`config.mk`:
```
export PLATFORM = ihp-sg13g2
export DESIGN_NAME = mdbrot_scheduler_flat
export DESIGN_NICKNAME = d
export VERILOG_FILES = /design/src/rtl/mdbrot_scheduler_if.sv /design/src/rtl/mdbrot_scheduler.sv /design/src/flat_wrapper.sv
export SDC_FILE = /design/constraint.sdc
export NUM_CORES = 1
export LEC_CHECK = 0
export CAP_MARGIN = 20
export CORE_MARGIN = 24
export CORE_UTILIZATION = 55
export CTS_CLUSTER_DIAMETER = 150
export DETAILED_ROUTE_END_ITERATION = 10
export DONT_BUFFER_PORTS = 1
export PLACE_DENSITY_LB_ADDON = 0.3
export SLEW_MARGIN = 30
export SYNTH_ARGS = -nofsm -noshare
export SYNTH_HDL_FRONTEND = slang
export SYNTH_SLANG_ARGS = --single-unit
```
`constraint.sdc`:
```
create_clock -name clk -period 4.5 [get_ports clk]
set_clock_uncertainty 0.2 [all_clocks]
set_input_delay 0.9 -clock clk [delete_from_list [all_inputs] [get_ports clk]]
set_output_delay 0.9 -clock clk [all_outputs]
set_load 0.1 [all_outputs]
```
`src/rtl/mdbrot_scheduler_if.sv`:
```
// Signal bundle between the frame scheduler, its escape-time engines and the VGA plot port.
// The master modport is the scheduler's view; the slave modport is the engine/VGA side.
interface mdbrot_scheduler_if #(
  parameter int NUM_ENG = 4
);
  logic                  start;
  logic [12:0]           max_iter;
  logic [7:0]            job_x;
  logic [6:0]            job_y;
  logic [12:0]           job_max;
  logic [NUM_ENG-1:0]    job_valid;
  logic [NUM_ENG-1:0]    res_valid;
  logic [13*NUM_ENG-1:0] res_iter;
  logic [NUM_ENG-1:0]    res_ack;
  logic [7:0]            vga_x;
  logic [6:0]            vga_y;
  logic [2:0]            vga_colour;
  logic                  vga_plot;
  logic                  busy;
  logic                  done;

  modport master (
    input  start, max_iter, res_valid, res_iter,
    output job_x, job_y, job_max, job_valid, res_ack,
           vga_x, vga_y, vga_colour, vga_plot, busy, done
  );

  modport slave (
    output start, max_iter, res_valid, res_iter,
    input  job_x, job_y, job_max, job_valid, res_ack,
           vga_x, vga_y, vga_colour, vga_plot, busy, done
  );
endinterface

```
`src/rtl/mdbrot_scheduler.sv`:
```
// Frame scheduler: hands raster pixels to the lowest idle engine and plots results in
// round-robin order, one dispatch and one grant per cycle at most.
module mdbrot_scheduler #(
  parameter int NUM_ENG = 4
) (
  input  logic               clk,
  input  logic               rst,
  mdbrot_scheduler_if.master bus
);
  localparam int         IDX_W  = $clog2(NUM_ENG);
  localparam int         ITER_W = 13;
  localparam logic [7:0] X_LAST = 8'd159;
  localparam logic [6:0] Y_LAST = 7'd119;

  typedef enum logic [1:0] { IDLE, RUN, DRAIN, DONE } state_e;
  typedef logic [IDX_W-1:0]   idx_t;
  typedef logic [NUM_ENG-1:0] eng_vec_t;

  localparam eng_vec_t ONE = eng_vec_t'(1);

  state_e      state_q;
  logic [7:0]  x_q;
  logic [6:0]  y_q;
  eng_vec_t    eng_busy_q, eng_busy_d;
  logic [7:0]  tag_x_q [NUM_ENG];
  logic [6:0]  tag_y_q [NUM_ENG];
  idx_t        rr_q, rr_d;

  logic [12:0] job_max_q;
  logic [7:0]  job_x_q;
  logic [6:0]  job_y_q;
  eng_vec_t    job_valid_q;
  logic [7:0]  vga_x_q;
  logic [6:0]  vga_y_q;
  logic [2:0]  vga_colour_q;
  logic        vga_plot_q;
  logic        busy_q;
  logic        done_q;

  eng_vec_t    eligible, grant_oh, disp_oh;
  logic        grant_found, disp_found, disp_en;
  idx_t        grant_idx, disp_idx, cand;
  logic [ITER_W-1:0] grant_iter;
  logic [2:0]  grant_colour;

  // A result counts only while its engine still owns a pixel; stray strobes are ignored.
  assign eligible = bus.res_valid & eng_busy_q;

  // NOTE: every signal written in a combinational block gets a default first, so no path
  // through the loop leaves it unassigned and infers a latch.
  always_comb begin
    grant_found = 1'b0;
    grant_idx   = '0;
    cand        = '0;
    for (int k = 0; k < NUM_ENG; k++) begin
      cand = idx_t'((int'(rr_q) + k) % NUM_ENG);
      if (!grant_found && eligible[cand]) begin
        grant_found = 1'b1;
        grant_idx   = cand;
      end
    end
  end

  always_comb begin
    disp_found = 1'b0;
    disp_idx   = '0;
    for (int i = 0; i < NUM_ENG; i++) begin
      if (!disp_found && !eng_busy_q[i]) begin
        disp_found = 1'b1;
        disp_idx   = idx_t'(i);
      end
    end
  end

  // Dispatch looks at the pre-grant busy flags, so a freed engine waits one cycle.
  assign disp_en      = (state_q == RUN) && disp_found;
  assign grant_oh     = grant_found ? (ONE << grant_idx) : '0;
  assign disp_oh      = disp_en ? (ONE << disp_idx) : '0;
  assign eng_busy_d   = (eng_busy_q & ~grant_oh) | disp_oh;
  assign rr_d         = !grant_found                       ? rr_q :
                        (grant_idx == idx_t'(NUM_ENG - 1)) ? '0   :
                                                             idx_t'(grant_idx + 1'b1);
  assign grant_iter   = bus.res_iter[ITER_W*int'(grant_idx) +: ITER_W];
  assign grant_colour = (grant_iter == job_max_q) ? 3'd0 : grant_iter[2:0];

  assign bus.res_ack    = rst ? grant_oh : '0;
  assign bus.job_x      = job_x_q;
  assign bus.job_y      = job_y_q;
  assign bus.job_max    = job_max_q;
  assign bus.job_valid  = job_valid_q;
  assign bus.vga_x      = vga_x_q;
  assign bus.vga_y      = vga_y_q;
  assign bus.vga_colour = vga_colour_q;
  assign bus.vga_plot   = vga_plot_q;
  assign bus.busy       = busy_q;
  assign bus.done       = done_q;

  // NOTE: sequential state uses non-blocking assignments so every flop samples the
  // values from before the edge, independent of statement order.
  always_ff @(posedge clk) begin
    if (!rst) begin
      state_q      <= IDLE;
      x_q          <= '0;
      y_q          <= '0;
      eng_busy_q   <= '0;
      rr_q         <= '0;
      job_max_q    <= '0;
      job_x_q      <= '0;
      job_y_q      <= '0;
      job_valid_q  <= '0;
      vga_x_q      <= '0;
      vga_y_q      <= '0;
      vga_colour_q <= '0;
      vga_plot_q   <= 1'b0;
      busy_q       <= 1'b0;
      done_q       <= 1'b0;
      // NOTE: the tag array is a handful of flops, not a RAM, so it is reset with the rest.
      for (int i = 0; i < NUM_ENG; i++) begin
        tag_x_q[i] <= '0;
        tag_y_q[i] <= '0;
      end
    end else begin
      eng_busy_q   <= eng_busy_d;
      rr_q         <= rr_d;
      job_valid_q  <= disp_oh;
      done_q       <= 1'b0;
      vga_plot_q   <= grant_found;
      vga_x_q      <= grant_found ? tag_x_q[grant_idx] : '0;
      vga_y_q      <= grant_found ? tag_y_q[grant_idx] : '0;
      vga_colour_q <= grant_found ? grant_colour : '0;

      case (state_q)
        IDLE: begin
          if (bus.start) begin
            state_q   <= RUN;
            busy_q    <= 1'b1;
            job_max_q <= bus.max_iter;
            x_q       <= '0;
            y_q       <= '0;
          end
        end
        RUN: begin
          if (disp_en) begin
            job_x_q           <= x_q;
            job_y_q           <= y_q;
            tag_x_q[disp_idx] <= x_q;
            tag_y_q[disp_idx] <= y_q;
            if (x_q == X_LAST) begin
              x_q <= '0;
              if (y_q == Y_LAST) state_q <= DRAIN;
              else               y_q     <= y_q + 7'd1;
            end else begin
              x_q <= x_q + 8'd1;
            end
          end
        end
        DRAIN: begin
          // The last grant's plot was registered on the edge that cleared its busy flag.
          if (eng_busy_q == '0) begin
            state_q <= DONE;
            busy_q  <= 1'b0;
            done_q  <= 1'b1;
          end
        end
        DONE:    state_q <= IDLE;
        default: state_q <= IDLE;
      endcase
    end
  end
endmodule

```
`src/flat_wrapper.sv`:
```
// flat-port wrapper written by rule: the top's interface ports become plain ports
module mdbrot_scheduler_flat 
#(
  parameter int NUM_ENG = 4
)
  (clk, rst, bus_start, bus_max_iter, bus_res_valid, bus_res_iter, bus_job_x, bus_job_y, bus_job_max, bus_job_valid, bus_res_ack, bus_vga_x, bus_vga_y, bus_vga_colour, bus_vga_plot, bus_busy, bus_done);
  mdbrot_scheduler_if #(.NUM_ENG(NUM_ENG)) bus_i ();
  input  logic clk;
  input  logic rst;
  input wire logic [$bits(bus_i.start)-1:0] bus_start;
  input wire logic [$bits(bus_i.max_iter)-1:0] bus_max_iter;
  input wire logic [$bits(bus_i.res_valid)-1:0] bus_res_valid;
  input wire logic [$bits(bus_i.res_iter)-1:0] bus_res_iter;
  output wire logic [$bits(bus_i.job_x)-1:0] bus_job_x;
  output wire logic [$bits(bus_i.job_y)-1:0] bus_job_y;
  output wire logic [$bits(bus_i.job_max)-1:0] bus_job_max;
  output wire logic [$bits(bus_i.job_valid)-1:0] bus_job_valid;
  output wire logic [$bits(bus_i.res_ack)-1:0] bus_res_ack;
  output wire logic [$bits(bus_i.vga_x)-1:0] bus_vga_x;
  output wire logic [$bits(bus_i.vga_y)-1:0] bus_vga_y;
  output wire logic [$bits(bus_i.vga_colour)-1:0] bus_vga_colour;
  output wire logic [$bits(bus_i.vga_plot)-1:0] bus_vga_plot;
  output wire logic [$bits(bus_i.busy)-1:0] bus_busy;
  output wire logic [$bits(bus_i.done)-1:0] bus_done;
  assign bus_i.start = bus_start;
  assign bus_i.max_iter = bus_max_iter;
  assign bus_i.res_valid = bus_res_valid;
  assign bus_i.res_iter = bus_res_iter;
  assign bus_job_x = bus_i.job_x;
  assign bus_job_y = bus_i.job_y;
  assign bus_job_max = bus_i.job_max;
  assign bus_job_valid = bus_i.job_valid;
  assign bus_res_ack = bus_i.res_ack;
  assign bus_vga_x = bus_i.vga_x;
  assign bus_vga_y = bus_i.vga_y;
  assign bus_vga_colour = bus_i.vga_colour;
  assign bus_vga_plot = bus_i.vga_plot;
  assign bus_busy = bus_i.busy;
  assign bus_done = bus_i.done;
  mdbrot_scheduler #(.NUM_ENG(NUM_ENG)) u_core (.clk(clk), .rst(rst), .bus(bus_i));
endmodule
```
==> results of run 1 <==
per-stage QoR:
stage	hold WS [ns]	instances	util, %
floorplan	0.07230	859	-
global placement	0.08141	855	60.34
detailed placement	0.09066	855	60.34
CTS	0.09801	912	67.29
global route	0.1123	912	67.29
finish	0.09682	912	67.29
Yosys cell counts, drive strengths merged:
| master | count |
|---|---|
| and2 | 29 |
| inv | 44 |
| nor2 | 42 |
| mux4 | 22 |
| nand4 | 8 |
| a21o | 3 |
| nand2b | 22 |
| nor3 | 14 |
| nor4 | 7 |
| nand3b | 5 |
| xor2 | 1 |
| nand3 | 36 |
| dfrbpq | 136 |
| or3 | 9 |
| and4 | 1 |
| tiehi | 1 |
| a221oi | 11 |
| buf | 63 |
| nor2b | 8 |
| nand2 | 99 |
| or2 | 6 |
| a22oi | 23 |
| mux2 | 10 |
| o21ai | 46 |
| xnor2 | 12 |
| a21oi | 66 |
cell families after synthesis:
family                    after synthesis  synth area share [%]
buffers and inverters                 107                 6.699
other                                   1               0.05738
DFF                                   136                 52.67
muxes                                  32                 8.061
and+or+nand+nor                       286                 19.41
xor gates and xnor gates               13                 1.492
AOI/OAI and AO/OA                     149                 11.61
worst register-to-register path, stage delays in order (launching register included):
cell,delay (ns)
dfrbpq_1,0.28
nand3b_1,0.18
a21oi_1,0.24
a21o_1,0.20
buf_1,0.26
buf_1,0.29
mux4_1,0.30
xnor2_1,0.09
nand2_1,0.09
nor4_2,0.17
a21oi_1,0.10
final cells by class:
type / instances / area [sq um] / area share, %
Clock inverter: 8 / 43.55 / 0.2903
Timing Repair Buffer: 59 / 428.2 / 2.855
Clock buffer: 49 / 1504 / 10.03
Inverter: 44 / 239.5 / 1.597
Sequential cell: 136 / 6662 / 44.42
Tie cell: 136 / 987.0 / 6.581
Multi-Input combinational cell: 480 / 5133 / 34.22
report_power, final:
group / internal, mW / switching [mW] / total, mW
combinational: 0.0641 / 0.0978 / 0.162
clock: 1.06 / 0.435 / 1.49
sequential: 1.66 / 0.0523 / 1.71
total: 2.78 / 0.585 / 3.37
flip-flops by register name, summed over array words and instances, names as in the netlist:
name	cells
u_core.eng_busy_q	4
u_core.tag_y_q	28
u_core.tag_x_q	32
u_core.state_q	2
u_core.bus.vga_y	7
u_core.bus.vga_plot	1
u_core.x_q	8
u_core.y_q	7
u_core.bus.job_valid	4
u_core.bus.job_max	13
u_core.bus.vga_x	8
u_core.bus.done	1
u_core.bus.busy	1
u_core.bus.job_y	7
u_core.rr_q	2
u_core.bus.vga_colour	3
u_core.bus.job_x	8
worst min path at each step:
stage / startpoint / endpoint / slack [ns]
2_1_floorplan: u_core.tag_x_q[0][0] / u_core.tag_x_q[0][0] / 0.07
3_3_place_gp: u_core.tag_y_q[0][2] / u_core.tag_y_q[0][2] / 0.08
3_5_place_dp: u_core.tag_x_q[2][6] / u_core.tag_x_q[2][6] / 0.09
4_1_cts: u_core.tag_x_q[2][6] / u_core.tag_x_q[2][6] / 0.1
5_1_grt: u_core.tag_y_q[1][6] / u_core.tag_y_q[1][6] / 0.11
6_report: u_core.tag_y_q[2][4] / u_core.tag_y_q[2][4] / 0.1
layer usage:
metal / vias to the layer above / GRT usage [%] / share of wire, %
Metal1: 2853 / - / -
Metal2: 2536 / 22.02 / 53
Metal3: 222 / 13.90 / 42
Metal4: 4 / 0.3258 / 4.2
Metal5: - / 0 / 0.061
==> impl_metrics.env, run 1 <==
export IMPL_status="finished, violations left"
export IMPL_violations="fanout limit"
export IMPL_dp_slack_ns=1.328
export IMPL_clockBufferDepth=3
export IMPL_die_w_um=199.7
export IMPL_postCtsHoldBufs=0
export IMPL_grt_max_degree=41
export IMPL_wirelength_um=26270
export IMPL_drv_cap=0
export IMPL_hp_class="flop to flop"
export IMPL_cp_end_kind="primary output"
export IMPL_cts_resized=0
export IMPL_wl_metal3_um=11160
export IMPL_drc_errors=0
export IMPL_antennaDiodeCount=0
export IMPL_ios=129
export IMPL_synth_cells=724
export IMPL_post_dp_cell_area_sq_um=13450
export IMPL_cp_required_ns=3.40
export IMPL_die_h_um=199.7
export IMPL_final_cell_mix="dfrbpq_1, tiehi, nand2_1, a21oi_1, buf_1"
export IMPL_syn_avg_cell_area_sq_um=17.47
export IMPL_finalMaxSlewViolations=0
export IMPL_synth_warnings=1
export IMPL_track_usage_pct=8.837
export IMPL_htreeDepth=5
export IMPL_antenna_found_initial=0
export IMPL_peakVddDrop_uv=1513
export IMPL_viasPerCell=6.157
export IMPL_fmax_ghz=0.3113
export IMPL_crit_family="simple AND/OR/NAND/NOR gates"
export IMPL_place_gp_congestion=0.5106
export IMPL_slowest_delay_ns=0.36
export IMPL_cts_tree="done"
export IMPL_vias=5615
export IMPL_nNetsFinal=978
export IMPL_grt_remaining_overflow=0
export IMPL_rsz0062_at_grt="no"
export IMPL_areaGrowthSynthToFinish_pct=18.56
export IMPL_core_sq_um=22290
export IMPL_dr_pass1_iters=4
export IMPL_total_power_mw=3.368
export IMPL_r2r_start="u_core.eng_busy_q[0]"
export IMPL_metal2_length_um=13980
export IMPL_worstSetupStartpoint="bus_res_valid[2]"
export IMPL_cp_max_fo=8
export IMPL_setup_viol=0
export IMPL_layout_setup_ws_ns=1.288
export IMPL_setup_tns_ns=0
export IMPL_path_cells="and2_1 > nand3_1 > a21oi_2 > buf_1 > nand2_1 > nor2_1 > buf_1"
export IMPL_ff2ff_path_depth=10
export IMPL_n_fill_cell=1016
export IMPL_first_global_vias=5650
export IMPL_cellPowerDensity_nw_per_um2=224.6
export IMPL_r2r_end="u_core.bus.vga_colour[1]"
export IMPL_hpwlAfterDp_um=20350
export IMPL_cp_start_kind="primary input"
export IMPL_antenna_left=0
export IMPL_min_delay_path_depth=2
export IMPL_cts_root_buf="buf_8"
export IMPL_numCtsBuffers=49
export IMPL_setup_worst_path_end="bus_res_ack[3]"
export IMPL_cpMostUsedCell="buf_1"
export IMPL_cp_slowest_cell="buf_1"
export IMPL_postCtsSetupBuffers=0
export IMPL_p_leak_nw=550.8
export IMPL_crit_buf_inv=2
export IMPL_taps=0
export IMPL_die_area_sq_um=39860
export IMPL_synth_largest_area_cell="dfrbpq_1"
export IMPL_clk_latency_ns=0.37
export IMPL_post_route_min_period_ns=3.212
export IMPL_cp_arrival_ns=2.11
export IMPL_yosys_top_cells_area="dfrbpq_1, mux4_1, nand2_1"
export IMPL_ys_ff_latch=136
export IMPL_drv_fanout=1
export IMPL_fin_area_sq_um=15000
export IMPL_syn_area_sq_um=12650
export IMPL_drt_iter0_markers=327
export IMPL_worst_pin_slew_ns=0.5243
export IMPL_row_count=39
export IMPL_metal4WireLength_um=1109
export IMPL_slew_headroom_pct=79.09
export IMPL_cts_clk_slew_worst_paths_ns=0.02
export IMPL_start_util_pct=56.75
export IMPL_portBuffers=0
export IMPL_yosysTopAreaCellShare_pct=52.67
export IMPL_finalCritPeriodShare_pct=71.38
export IMPL_critical_path_class="primary input to primary output"
export IMPL_synth_cell_type_count=33
export IMPL_crit_cells=7
export IMPL_synth_seq_area_share_pct=52.67
export IMPL_final_layout_size_suffix_gt1_share_pct=5.921
export IMPL_finalHoldViolations=0
export IMPL_rrSetupSlack_ns=1.97
export IMPL_post_drt_wl_per_cell_um=28.80
export IMPL_grt_first_pass_wirelength_um=39870
export IMPL_cts_sinks=136
Note: power is estimated with default switching activity, not from simulation.
==> inputs of run 2 (changes only) <==
==> constraint.sdc (replaced) <==
create_clock -name clk -period 2.6 [get_ports clk]
set_clock_uncertainty 0.2 [all_clocks]
set_input_delay 0.52 -clock clk [delete_from_list [all_inputs] [get_ports clk]]
set_output_delay 0.52 -clock clk [all_outputs]
set_load 0.1 [all_outputs]
==> run 2 against run 1 <==
The run still ends with fanout limit unresolved. Flip-flop and latch count did not move. Sequential share of layout area fell by 0.35 points. Routed wire length rose by 1.0%. Hold slack got worse by 0.046 ns.
==> impl_metrics.env, run 2 (same netlist as run 1, synthesis figures left out) <==
export IMPL_status="finished, violations left"
export IMPL_violations="fanout limit"
export IMPL_first_global_vias=5833
export IMPL_drv_fanout=1
export IMPL_drv_cap=0
export IMPL_areaGrowthSynthToFinish_pct=19.51
export IMPL_cts_resized=0
export IMPL_crit_family="simple AND/OR/NAND/NOR gates"
export IMPL_path_cells="and2_1 > nand3_1 > a21oi_2 > nand2_1 > nor2_1 > buf_2"
export IMPL_drc_errors=0
export IMPL_place_gp_congestion=0.5126
export IMPL_hpwlAfterDp_um=20520
export IMPL_cts_root_buf="buf_8"
export IMPL_cellPowerDensity_nw_per_um2=386.2
export IMPL_taps=0
export IMPL_post_dp_cell_area_sq_um=13550
export IMPL_htreeDepth=5
export IMPL_slew_headroom_pct=78.84
export IMPL_final_cell_mix="dfrbpq_1, tiehi, nand2_1, a21oi_1, buf_1"
export IMPL_crit_buf_inv=1
export IMPL_cts_sinks=136
export IMPL_largest_reg_flops=32
export IMPL_cts_tree="done"
export IMPL_total_power_mw=5.839
export IMPL_dr_pass1_iters=5
export IMPL_metal4WireLength_um=1114
export IMPL_wirelength_um=26540
export IMPL_antennaDiodeCount=0
export IMPL_peakVddDrop_uv=6577
export IMPL_grt_max_degree=41
export IMPL_hp_class="primary input to flop"
export IMPL_worst_pin_slew_ns=0.5305
export IMPL_wl_metal3_um=11360
export IMPL_viasPerCell=6.243
export IMPL_clockBufferDepth=3
export IMPL_fin_area_sq_um=15120
export IMPL_cp_max_fo=7
export IMPL_cp_end_kind="primary output"
export IMPL_antenna_left=0
export IMPL_fmax_ghz=0.4021
export IMPL_cp_required_ns=1.88
export IMPL_cts_clk_slew_worst_paths_ns=0.03
export IMPL_numCtsBuffers=49
export IMPL_cp_start_kind="flop"
export IMPL_vias=5731
export IMPL_die_area_sq_um=39860
export IMPL_post_drt_wl_per_cell_um=28.91
export IMPL_die_w_um=199.7
export IMPL_clk_latency_ns=0.37
export IMPL_finish_utilization_pct=67.82
export IMPL_cp_slowest_cell="dfrbpq_1"
export IMPL_metal2_length_um=14060
export IMPL_rsz0062_at_grt="yes"
export IMPL_grt_first_pass_wirelength_um=40720
export IMPL_p_leak_nw=545.5
export IMPL_start_util_pct=56.75
export IMPL_post_route_min_period_ns=2.487
export IMPL_finalMaxSlewViolations=0
export IMPL_grt_remaining_overflow=0
export IMPL_nNetsFinal=984
export IMPL_regMostFlops="u_core.tag_x_q"
export IMPL_drt_iter0_markers=349
export IMPL_core_sq_um=22290
export IMPL_finalHoldViolations=0
export IMPL_ios=129
export IMPL_timing_hold_ws_ns=0.05099
export IMPL_slowest_delay_ns=0.26
export IMPL_die_h_um=199.7
export IMPL_finalCritPeriodShare_pct=95.65
export IMPL_antenna_found_initial=0
export IMPL_cp_arrival_ns=1.77
export IMPL_critical_path_class="flop to primary output"
export IMPL_setup_viol=0
export IMPL_portBuffers=0
export IMPL_row_count=39
export IMPL_final_layout_size_suffix_gt1_share_pct=7.298
export IMPL_track_usage_pct=8.987
run 2: worst paths after layout:
kind,start,to,slack (ns),cells past startpoint
worst max-delay path,u_core.eng_busy_q[2],bus_res_ack[2],0.11,6
worst min-delay path,rst,u_core.tag_y_q[0][6],0.05,1
worst max register to register,u_core.eng_busy_q[2],u_core.bus.vga_colour[0],0.26,10
worst min register to register,u_core.tag_y_q[2][3],u_core.tag_y_q[2][3],0.10,2
run 2: what timing repair did:
item,CTS,global route
endpoints found under the setup margin,0,2
hold buffers,0,0
setup buffers,0,3
run 2: worst reg2reg max path: cells and delay by family (launching register included):
| kind | cells | stage delay [ns] |
|---|---|---|
| AO/OA/AOI/OAI | 4 | 0.76 |
| XOR/XNOR | 1 | 0.08 |
| buffers and inverters | 2 | 0.35 |
| flip-flops | 1 | 0.24 |
| multiplexers | 1 | 0.26 |
| AND/OR/NAND/NOR | 2 | 0.33 |
run 2: power breakdown:
group | switching [mW] | total (mW) | internal [mW]
clock | 0.753 | 2.58 | 1.83
sequential | 0.0915 | 2.97 | 2.88
combinational | 0.172 | 0.288 | 0.116
run 2: layout make-up:
type | count | area, sq um
fillers | 1005 | 7172
flip-flops and latches | 136 | 6662
multi-input cells | 480 | 5151
clock buffers | 49 | 1504
tie cells | 136 | 987.0
repair buffers | 65 | 529.8
inverters | 44 | 239.5
clock inverters | 8 | 43.55
run 2: through the flow:
stage | TNS [ns] | setup WS [ns] | cells
finish | 0 | 0.1132 | 918
floorplan | -0.01168 | -0.01168 | 859
global placement | 0 | 0.2294 | 858
global route | -0.02961 | -0.02961 | 918
CTS | 0 | 0.07338 | 915
detailed placement | 0 | 0.07025 | 858
run 2: metal layers:
layer   part of all wire (%)  track usage [%]  vias to the layer above
Metal5                 0.030                0                        -
Metal4                   4.2           0.3258                        2
Metal3                    43            14.25                      206
Metal2                    53            22.25                     2653
Metal1                     -                -                     2870
==> inputs of run 3 (changes only) <==
==> constraint.sdc (replaced) <==
create_clock -name clk -period 2.7 [get_ports clk]
set_clock_uncertainty 0.2 [all_clocks]
set_input_delay 0.54 -clock clk [delete_from_list [all_inputs] [get_ports clk]]
set_output_delay 0.54 -clock clk [all_outputs]
set_load 0.1 [all_outputs]
==> run 3 against run 2 <==
The flow still finishes with violations (fanout limit). Utilization shrank 0.11 points. Global-route usage shrank 0.11 points. Register-to-register slack gained 0.04 ns. Sequential power shrank 4%. First-iteration DRC count grew 17%. Hold slack gained 0.024 ns. Count of clock-buffer cells in the layout is the same. Flip-flop and latch count is the same. Die area is the same. Final cell count shrank 0.11%. Clock power shrank 3%. Combinational power shrank 4%. Critical endpoint is now bus_res_ack[3]. Largest cell class unchanged. Largest power group unchanged.
==> impl_metrics.env, run 3 (same netlist as run 1, synthesis figures left out) <==
export IMPL_status="finished, violations left"
export IMPL_violations="fanout limit"
export IMPL_drv_fanout=1
export IMPL_cp_start_kind="flop"
export IMPL_viasPerCell=6.217
export IMPL_antennaDiodeCount=0
export IMPL_finalNonFillerCells=917
export IMPL_finish_utilization_pct=67.72
export IMPL_die_area_sq_um=39860
export IMPL_hpwlAfterDp_um=20260
export IMPL_core_sq_um=22290
export IMPL_postCtsHoldBufs=0
export IMPL_slew_headroom_pct=79.42
export IMPL_place_inst=860
export IMPL_htreeDepth=5
export IMPL_clockBufferDepth=3
export IMPL_dr_pass1_iters=5
export IMPL_final_layout_size_suffix_gt1_share_pct=7.197
export IMPL_antenna_left=0
export IMPL_p_leak_nw=540.1
export IMPL_fin_area_sq_um=15090
export IMPL_largest_reg_flops=32
export IMPL_cp_arrival_ns=1.77
export IMPL_drt_iter0_markers=407
export IMPL_fmax_ghz=0.3981
export IMPL_drc_errors=0
export IMPL_numCtsBuffers=49
export IMPL_grt_remaining_overflow=0
export IMPL_cts_tree="done"
export IMPL_finalCritPeriodShare_pct=93.04
export IMPL_die_w_um=199.7
export IMPL_grt_max_degree=41
export IMPL_metal4WireLength_um=1342
export IMPL_drv_cap=0
export IMPL_vias=5701
export IMPL_cts_clk_slew_worst_paths_ns=0.03
export IMPL_metal2_length_um=13970
export IMPL_nNetsFinal=983
export IMPL_ios=129
export IMPL_cts_root_buf="buf_8"
export IMPL_portBuffers=0
export IMPL_layout_setup_ws_ns=0.1878
export IMPL_cp_required_ns=1.96
export IMPL_grt_first_pass_wirelength_um=40040
export IMPL_cp_end_kind="primary output"
export IMPL_hp_class="primary input to flop"
export IMPL_setup_viol=0
export IMPL_post_dp_cell_area_sq_um=13550
export IMPL_critical_path_class="flop to primary output"
export IMPL_final_cell_mix="dfrbpq_1, tiehi, nand2_1, a21oi_1, buf_1"
export IMPL_rsz0062_at_grt="no"
export IMPL_start_util_pct=56.75
export IMPL_postCtsSetupBuffers=0
export IMPL_areaGrowthSynthToFinish_pct=19.32
export IMPL_cp_max_fo=8
export IMPL_cts_sinks=136
export IMPL_die_h_um=199.7
export IMPL_wl_metal3_um=11130
export IMPL_post_drt_wl_per_cell_um=28.86
export IMPL_taps=0
export IMPL_dp_slack_ns=0.1488
export IMPL_setup_tns_ns=0
export IMPL_peakVddDrop_uv=9077
export IMPL_cellPowerDensity_nw_per_um2=372.5
export IMPL_cts_resized=0
export IMPL_first_global_vias=5645
export IMPL_wirelength_um=26460
export IMPL_finalHoldViolations=0
export IMPL_regMostFlops="u_core.tag_x_q"
export IMPL_track_usage_pct=8.876
export IMPL_worst_pin_slew_ns=0.5161
export IMPL_antenna_found_initial=0
export IMPL_place_gp_congestion=0.5360
export IMPL_post_route_min_period_ns=2.512
export IMPL_clk_latency_ns=0.37
export IMPL_finalMaxSlewViolations=0
export IMPL_row_count=39
run 3: metrics by stage:
step	total power [mW]	hold WS [ns]
finish	5.623	0.07462
global route	5.779	0.05408
CTS	5.640	0.06555
detailed placement	3.146	0.09280
global placement	3.136	0.08292
floorplan	3.096	0.07230
run 3: where the power goes:
part	total [mW]	internal (mW)	switching [mW]
Clock	2.49	1.76	0.729
Combinational	0.276	0.110	0.166
Sequential	2.86	2.77	0.0862
run 3: path summary, 6_finish.rpt:
| kind | from | to | slack (ns) | cells after the start |
|---|---|---|---|---|
| hold / removal | rst | u_core.rr_q[1] | 0.07 | 1 |
| hold reg to reg | u_core.tag_y_q[0][3] | u_core.tag_y_q[0][3] | 0.10 | 2 |
| setup reg to reg | u_core.eng_busy_q[2] | u_core.bus.vga_colour[1] | 0.30 | 9 |
| setup / recovery | u_core.eng_busy_q[2] | bus_res_ack[3] | 0.19 | 7 |
run 3: per-layer routing:
layer,GRT usage (%),vias up,share of wire (%)
Metal1,-,2860,-
Metal2,22.84,2603,53
Metal3,13.43,232,42
Metal4,0.2921,6,5.1
Metal5,0,-,0.091
run 3: area by class of cell:
| cell class | count | area [sq um] |
|---|---|---|
| Clock inverter | 8 | 43.55 |
| Tie cell | 136 | 987.0 |
| Inverter | 44 | 239.5 |
| Fill cell | 1058 | 7196 |
| Timing Repair Buffer | 64 | 506.2 |
| Multi-Input combinational cell | 480 | 5151 |
| Clock buffer | 49 | 1504 |
| Sequential cell | 136 | 6662 |
run 3: worst max-delay path: stages (launching register included):
cell      delay, ns
dfrbpq_1       0.25
and2_1         0.19
a221oi_1       0.13
o21ai_1        0.26
buf_2          0.22
buf_1          0.15
nor2_2         0.06
buf_4          0.14
